<file path="src/rtl/reg_file_pkg.sv">
// Shared constants and word type for the register file.
// Instances may override the widths, but these are the defaults everywhere.
package reg_file_pkg;
    localparam int DEFAULT_LENGTH = 8;
    localparam int DEFAULT_NREGS  = 8;

    typedef logic [DEFAULT_LENGTH-1:0] word_t;
endpackage

</file>
<file path="src/rtl/reg_file.sv">
// Register file: NREGS x LENGTH registers, one write port and two combinational read ports.
// Asynchronous active-low reset clears every register.
module reg_file
    import reg_file_pkg::*;
#(
    parameter int LENGTH   = DEFAULT_LENGTH,
    parameter int NREGS    = DEFAULT_NREGS,
    parameter int SEL_BITS = $clog2(NREGS)
) (
    input  logic                clk,
    input  logic                reset,
    input  logic                wr,
    input  logic [SEL_BITS-1:0] addr_d,
    input  logic [LENGTH-1:0]   data_in,
    input  logic [SEL_BITS-1:0] addr_a,
    input  logic [SEL_BITS-1:0] addr_b,
    output logic [LENGTH-1:0]   data_out_a,
    output logic [LENGTH-1:0]   data_out_b
);

    logic [LENGTH-1:0] r_regs [NREGS];
    logic [NREGS-1:0]  w_wr_en;
    logic [LENGTH-1:0] w_rd_a;
    logic [LENGTH-1:0] w_rd_b;

    // Decoding against every legal index means unused codes (non-power-of-two NREGS) select nothing.
    always_comb begin
        w_wr_en = '0;
        for (int i = 0; i < NREGS; i++) begin
            w_wr_en[i] = wr && (addr_d == SEL_BITS'(i));
        end
    end

    always_ff @(posedge clk or negedge reset) begin
        if (!reset) begin
            for (int i = 0; i < NREGS; i++) begin
                r_regs[i] <= '0;
            end
        end else begin
            for (int i = 0; i < NREGS; i++) begin
                if (w_wr_en[i]) begin
                    r_regs[i] <= data_in;
                end
            end
        end
    end

    // Read muxes default to zero so out-of-range indices read as 0; no bypass from data_in.
    always_comb begin
        w_rd_a = '0;
        w_rd_b = '0;
        for (int i = 0; i < NREGS; i++) begin
            if (addr_a == SEL_BITS'(i)) begin
                w_rd_a = r_regs[i];
            end
            if (addr_b == SEL_BITS'(i)) begin
                w_rd_b = r_regs[i];
            end
        end
    end

    assign data_out_a = w_rd_a;
    assign data_out_b = w_rd_b;

endmodule

</file>
<file path="config.mk">
export PLATFORM = ihp-sg13g2
export DESIGN_NAME = reg_file
export DESIGN_NICKNAME = d
export VERILOG_FILES = /design/src/rtl/reg_file_pkg.sv /design/src/rtl/reg_file.sv
export SDC_FILE = /design/constraint.sdc
export NUM_CORES = 1
export LEC_CHECK = 0
export BUFFER_PORTS_ARGS = -buffer_cell sg13g2_buf_1
export CAP_MARGIN = 20
export CELL_PAD_IN_SITES_DETAIL_PLACEMENT = 2
export CELL_PAD_IN_SITES_GLOBAL_PLACEMENT = 2
export CORE_ASPECT_RATIO = 0.75
export CORE_UTILIZATION = 35
export DETAILED_ROUTE_END_ITERATION = 6
export HOLD_SLACK_MARGIN = 0.12
export PLACE_DENSITY = 0.66
export SYNTH_ARGS = -nofsm -noshare
export SYNTH_HDL_FRONTEND = slang
export SYNTH_SLANG_ARGS = --single-unit
</file>
<file path="constraint.sdc">
create_clock -name clk -period 0.9 [get_ports clk]
set_input_delay 0.045 -clock clk [delete_from_list [all_inputs] [get_ports clk]]
set_output_delay 0.045 -clock clk [all_outputs]
set_load 0.005 [all_outputs]
</file>
* Word-level counts from Yosys, hierarchy flattened
Cells that the tools add are included.
Widths: inputs -> output; s select.
** Storage, ports and cells
- Register bits after elaboration :: 64
- Input port bits :: 20
- Output and inout port bits :: 16
- Word-level logic and storage cells :: 56
** Cells by class
- Eq/ne operators :: 21
- Mux-type cells :: 16
- Reduce and logical (&&, ||, !) cells :: 11
** Operators with widths (number)
- $mux 8 :: 16
- $eq 3x3->1 const B :: 12
- $eq 3x2->1 const B :: 6
- $eq 3x1->1 const B :: 3
- $logic_not 3->1 :: 3
- $logic_and 1x1->1 :: 8

* Logic depth before layout (Yosys ltp)
Gate-level depths: netlist of run 1.
- Word-level depth :: 9
- Depth in mapped cells :: 6
- Gate-level depth less buffers :: 4

* Least setup slack after synthesis of run 1
No wires, ideal clock.
- Path kind :: input port to flip-flop
- Start :: in addr_d[2]
- End :: reg r_regs[49] (netlist name)
- Library setup time :: 122 ps
- Data arrival time :: 535 ps
- Data required time :: 778 ps
- Path slack :: 243 ps
- Stages on the path :: 3
- Path buffers :: 0
- Path through :: nand2b_2 nor2_2 mux2_1
** On the way
- Cells in the longest elaborated chain, start to end :: 2
** Ends and longest elaborated chain
- from (decl) :: RTL line reg_file.sv:13 : input logic [SEL_BITS-1:0] addr_d,
- $eq 3x1->1 :: RTL line reg_file.sv:30 : w_wr_en[i] = wr && (addr_d == SEL_BITS'(i));
- $logic_and 1x1->1 :: RTL line reg_file.sv:30
- to (signal, indexed assignment) :: RTL line reg_file.sv:42 : r_regs[i] <= data_in;
- to (decl) :: RTL line reg_file.sv:21 : logic [LENGTH-1:0] r_regs [NREGS];
No other way between the ends.
A chain may end at the register's enable or synchronous reset.

* Worst setup path in the final report of run 1
- Start :: reg r_regs[61] (netlist name)
- End :: out data_out_b[5]
** On the way
- Cells in the longest elaborated chain, start to end :: 8
** Ends and longest elaborated chain
- $mux 8 (8 in series) :: RTL line reg_file.sv:56 : if (addr_b == SEL_BITS'(i)) begin
- to (decl) :: RTL line reg_file.sv:18 : output logic [LENGTH-1:0] data_out_b
No other way between the ends.

==> results of run 1 <==
-- through the flow --
step | power (mW) | instances | util (%) | setup TNS, ps | setup slack (ps)
4_1_cts | 10.2 | 410 | 46.1 | -1670 | -190
2_1_floorplan | 5.74 | 291 | - | 0 | 243
6_report | 10.2 | 414 | 46.6 | -1390 | -185
3_3_place_gp | 6.23 | 370 | 40.0 | -159 | -65.4
5_1_grt | 10.6 | 414 | 46.6 | -2600 | -250
3_5_place_dp | 6.27 | 372 | 40.1 | -1940 | -195
-- per-layer routing --
layer	track usage, %	up-vias
Metal5	0	-
Metal1	-	1396
Metal3	13.6	25
Metal2	18.8	1370
Metal4	0	0
-- repair_timing --
action	CTS	global route
pin swaps	14	10
setup buffers	11	5
endpoints found under the hold margin	71	0
resized for setup	41	16
hold buffers	10	0
setup endpoints to repair	16	16
gates cloned	0	0
-- critical path, stage by stage (launching register included) --
cell	delay, ps
dfrbpq_2	200
mux2_1	120
a221oi_1	160
a21o_1	120
o21ai_1	60
buf_2	90
-- final timing paths --
kind / from / end
max: r_regs[61] / data_out_b[5]
min: addr_d[2] / r_regs[17]
max reg2reg: r_regs[56] / r_regs[56]
min reg2reg: r_regs[10] / r_regs[10]
max in group asynchronous: reset / r_regs[6]
min in group asynchronous: reset / r_regs[16]
-- cell type report --
class / instances / share of cell area (%)
clock buffers: 17 / 9.01
inverters: 3 / 0.196
multi-input cells: 208 / 36.7
flip-flops and latches: 64 / 38.5
repair buffers: 122 / 15.7
-- power by group --
part | switching (mW) | internal [mW]
registers | 0.340 | 4.69
logic | 0.570 | 0.901
clock network | 1.04 | 2.66
total | 1.95 | 8.25
-- logic make-up (layout without fill, tap and decap cells) --
group	Yosys count	count (layout)	synth area share (%)
mux	98	98	29.7
buf+inv	19	142	5.45
flops	64	64	48.0
simple gates	66	66	9.36
compound gates	44	44	7.49
-- cell usage in the layout (no fill, tap or decap) --
cell and n:
nor2b_1 11, dfrbpq_2 35, dlygate4sd3_1 10, a21o_1 2, a22oi_1 22, nand2b_1 12, a21oi_2 2, nor2_1 7
nand3_1 4, buf_1 64, or2_1 2, nor2_2 5, nand2b_2 1, buf_2 29, buf_16 16, mux2_1 90
nand4_1 2, inv_1 3, a221oi_1 8, o21ai_1 7, buf_8 16, nand2_2 1, or4_1 1, and2_1 11
a21oi_1 3, dfrbpq_1 29, nand3b_1 1, or3_1 2, buf_4 4, nand2_1 6, mux4_1 8
==> results.json, run 1 <==
{
  "cts-root-buf": "buf_8",
  "clock_latency_ps": 290,
  "grt_max_degree": 17,
  "first_pass_iters": 4,
  "clk_pin_slew_ps": 30,
  "drv_cap": 0,
  "nFillCells": 1055,
  "fmax_mhz": 922,
  "avgRoutedWirePerCell_um": 40.5,
  "port_buffers": 35,
  "synth.area.top_cells": "dfrbpq_1 48%, mux2_1 25%, mux4_1 4.7%, a22oi_1 3.7%, buf_8 2.5%",
  "skew_ps": 0,
  "critPathArrivalTime_ps": 1040,
  "rows": 30,
  "slew_violations": 0,
  "cp.required_ps": 850,
  "synth_area_leader_cell": "dfrbpq_1",
  "die_h_um": 153,
  "ys_seq_area_share_pct": 48.0,
  "avgViaCountPerCell": 6.74,
  "ir_drop_uv": 20800,
  "r2r_setup_slack_ps": 310,
  "power_per_cell_area_nw_per_um2": 1230,
  "drv_fanout": 1,
  "overflow": 0,
  "avgSynthCellArea_um2": 22.4,
  "syn_inst": 291,
  "ant_nets": 0,
  "synth_fp_nets": 311,
  "dp_hpwl_um": 11800,
  "fp.dieW_um": 193,
  "dieArea_um2": 29500,
  "grt_use_total_pct": 8.00,
  "cts.htree.levels": 4,
  "metal4_length_um": 169,
  "finalSetupViolations": 16,
  "hold_depth": 5,
  "numCtsBuffers": 17,
  "r2r_cells": 3,
  "drt_iter0_drc": 217,
  "metal3_length_um": 7890,
  "yosys.cell_count.top_type": "mux2_1",
  "design_area_um2": 8320,
  "drive_above_1_share_pct": 26.3,
  "synth_cell_types": 28,
  "initial_core_util_pct": 36.6,
  "violations": "fanout limit, setup timing",
  "ys_top_cells_by_count": "90 x mux2_1, 64 x dfrbpq_1, 22 x a22oi_1, 12 x nand2b_1",
  "worstHoldPathType": "input pin to flip-flop",
  "netlist.area_leader.share_pct": 48.0,
  "synthFlopType": "dfrbpq_1",
  "max-slew-margin-rel_pct": 89.1,
  "crit_path_start_kind": "flip-flop",
  "cts.sinks": 64,
  "tap_cells": 0,
  "cts_tree": "done",
  "largest_register": "r_regs",
  "cp-end-kind": "primary output",
  "io_pins": 36,
  "top_regs": "r_regs x64",
  "grt_pass1_wl_um": 25500,
  "hold_violations": 0,
  "p_leak_nw": 664,
  "cts_buffer_depth": 2,
  "metal2_length_um": 8720,
  "critPathKind": "flip-flop to primary output",
  "rsz0062_at_grt": "true",
  "dpl-instance-area_um2": 7160,
  "synth-seq-cells": 64,
  "gp_congestion": 0.464,
  "crit_fanout": 2,
  "routed_wl_um": 16800,
  "top_layer": "Metal4",
  "drc_errors": 0,
  "layout_min_cycle_time_ps": 1080,
  "grt_antenna_before_repair": 0,
  "area_growth_pct": 27.4,
  "tightest_slew_ps": 274,
  "fin_crit_sh_pct": 121,
  "grt_pass1_vias": 3220,
  "multi_input_area_um2": 3050,
  "ff_latch_area_um2": 3200,
  "core_region_area_um2": 17900,
  "antennaDiodeCount": 0,
  "vias": 2791,
  "outcome": "finished, violations left",
  "nNetsFinal": 436,
  "worst_slack_ps": -185,
  "syn_area_um2": 6530,
  "largest_reg_flops": 64,
  "ys_warn_count": 1,
  "hold_ws_ps": 185
}
Note: power is estimated with default switching activity, not from simulation.
==> inputs of run 2 (changes only) <==
- CORE_UTILIZATION: 35 -> 43
- PLACE_DENSITY: 0.66 -> not set
- PLACE_DENSITY_LB_ADDON: not set -> 0.2
- TNS_END_PERCENT: not set -> 1
==> results.json, run 2 (synthesized netlist as in run 1, its figures left out) <==
{
  "largest_register": "r_regs",
  "cts_tree": "done",
  "dpl-instance-area_um2": 7160,
  "p_leak_nw": 457,
  "violations": "fanout limit, setup timing",
  "worst_slack_ps": -161,
  "fp.dieW_um": 177,
  "design_area_um2": 8200,
  "ant_nets": 0,
  "grt_max_degree": 17,
  "area_growth_pct": 25.6,
  "max-slew-margin-rel_pct": 88.9,
  "grt_pass1_vias": 3088,
  "dieArea_um2": 25100,
  "grtUsagemetal2_pct": 22.3,
  "skew_ps": 0,
  "busiest_layer": "Metal2",
  "avgRoutedWirePerCell_um": 40.5,
  "crit_path_start_kind": "flip-flop",
  "core_region_area_um2": 14500,
  "cp.required_ps": 850,
  "worstHoldPathType": "input pin to flip-flop",
  "drv_cap": 0,
  "cp-end-kind": "primary output",
  "clock_latency_ps": 290,
  "grt_pass1_wl_um": 24300,
  "gp_congestion": 0.468,
  "tap_cells": 0,
  "cts-root-buf": "buf_8",
  "nFillCells": 798,
  "initial_core_util_pct": 45.2,
  "layoutNonFillerInstCount": 400,
  "largest_reg_flops": 64,
  "clk_pin_slew_ps": 30,
  "metal4_usage_pct": 0,
  "drt_iter0_drc": 171,
  "antennaDiodeCount": 0,
  "finalSetupViolations": 16,
  "cts.sinks": 64,
  "grt_util_metal3_pct": 14.6,
  "fin_crit_sh_pct": 118,
  "cts.htree.levels": 4,
  "drv_fanout": 1,
  "cts_buffer_depth": 2,
  "hold_violations": 0,
  "dp_hpwl_um": 11600,
  "grt_use_total_pct": 9.02,
  "avgViaCountPerCell": 6.94,
  "metal4_length_um": 140,
  "numCtsBuffers": 17,
  "die_h_um": 142,
  "layout_min_cycle_time_ps": 1060,
  "top_regs": "r_regs x64",
  "nNetsFinal": 422,
  "power_per_cell_area_nw_per_um2": 1230,
  "critPathArrivalTime_ps": 1020,
  "final_common_cell": "mux2_1",
  "post-route-util_pct": 56.8,
  "port_buffers": 35,
  "hold_ws_ps": 152,
  "first_pass_iters": 4,
  "p_total_mw": 10.1,
  "hold_depth": 4,
  "vias": 2775,
  "routed_wl_um": 16200,
  "placed_cells": 369,
  "grt_antenna_before_repair": 0,
  "crit_fanout": 3,
  "io_pins": 36,
  "rsz0062_at_grt": "true",
  "slew_violations": 0,
  "metal2_length_um": 8630,
  "r2r_cells": 2,
  "ir_drop_uv": 38600,
  "rows": 27,
  "critPathKind": "flip-flop to primary output",
  "outcome": "finished, violations left",
  "metal3_length_um": 7420,
  "drive_above_1_share_pct": 23.5,
  "drc_errors": 0,
  "overflow": 0,
  "tightest_slew_ps": 279,
  "final_cell_mix": "90 x mux2_1, 58 x buf_1, 33 x dfrbpq_1",
  "fmax_mhz": 942
}
-- run 2: cell types whose count changed in the layout (fill, tap and decap cells not counted), moves of 4 or more --
cell	delta
buf_4	+6
dfrbpq_1	+4
buf_1	-6
buf_2	-14
dfrbpq_2	-4
-- run 2: through the flow --
stage          TNS (ps)  worst slack, ps
2_1_floorplan         0              243
3_3_place_gp       -188            -51.8
5_1_grt           -2270             -228
4_1_cts           -1480             -183
6_report          -1220             -161
3_5_place_dp       -299            -38.2
-- run 2: timing repair --
item                                    CTS  global route
hold buffers                             12             0
setup buffers                             2             0
pin swaps                                 6             2
endpoints found under the setup margin   16            19
gates resized for setup                  31             8
gates cloned                              0             0
hold endpoints to repair                 65             0
-- run 2: layout make-up --
cell class	count	area, um^2	share of cell area [%]
inverters	3	16.3	0.199
flip-flops and latches	64	3190	38.9
clock buffers	17	749	9.13
repair buffers	108	1200	14.7
multi-input cells	208	3040	37.1
-- run 2: routing by layer --
layer,vias up,part of all wire [%]
Metal4,0,0.86
Metal2,1372,53
Metal3,33,46
Metal1,1370,-
Metal5,-,0
-- run 2: worst paths after layout --
kind | start | end | slack [ps]
setup / recovery | r_regs[53] | data_out_b[5] | -160
hold / removal | addr_d[2] | r_regs[43] | 150
setup reg to reg | r_regs[17] | r_regs[17] | 390
hold reg to reg | r_regs[23] | r_regs[23] | 330
max in group asynchronous | reset | r_regs[29] | 150
min in group asynchronous | reset | r_regs[51] | 450
-- run 2: worst max-delay path, cell delays in order, from the launching register on --
cell,delay [ps]
dfrbpq_1,200
mux2_1,130
a221oi_1,150
a21o_1,110
o21ai_1,50
buf_1,80
-- run 2: report_power, final --
part           switching (mW)  total [mW]  internal, mW
combinational           0.519        1.34         0.824
clock                    1.03        3.68          2.65
sequential              0.377        5.06          4.69
total                    1.93        10.1          8.17
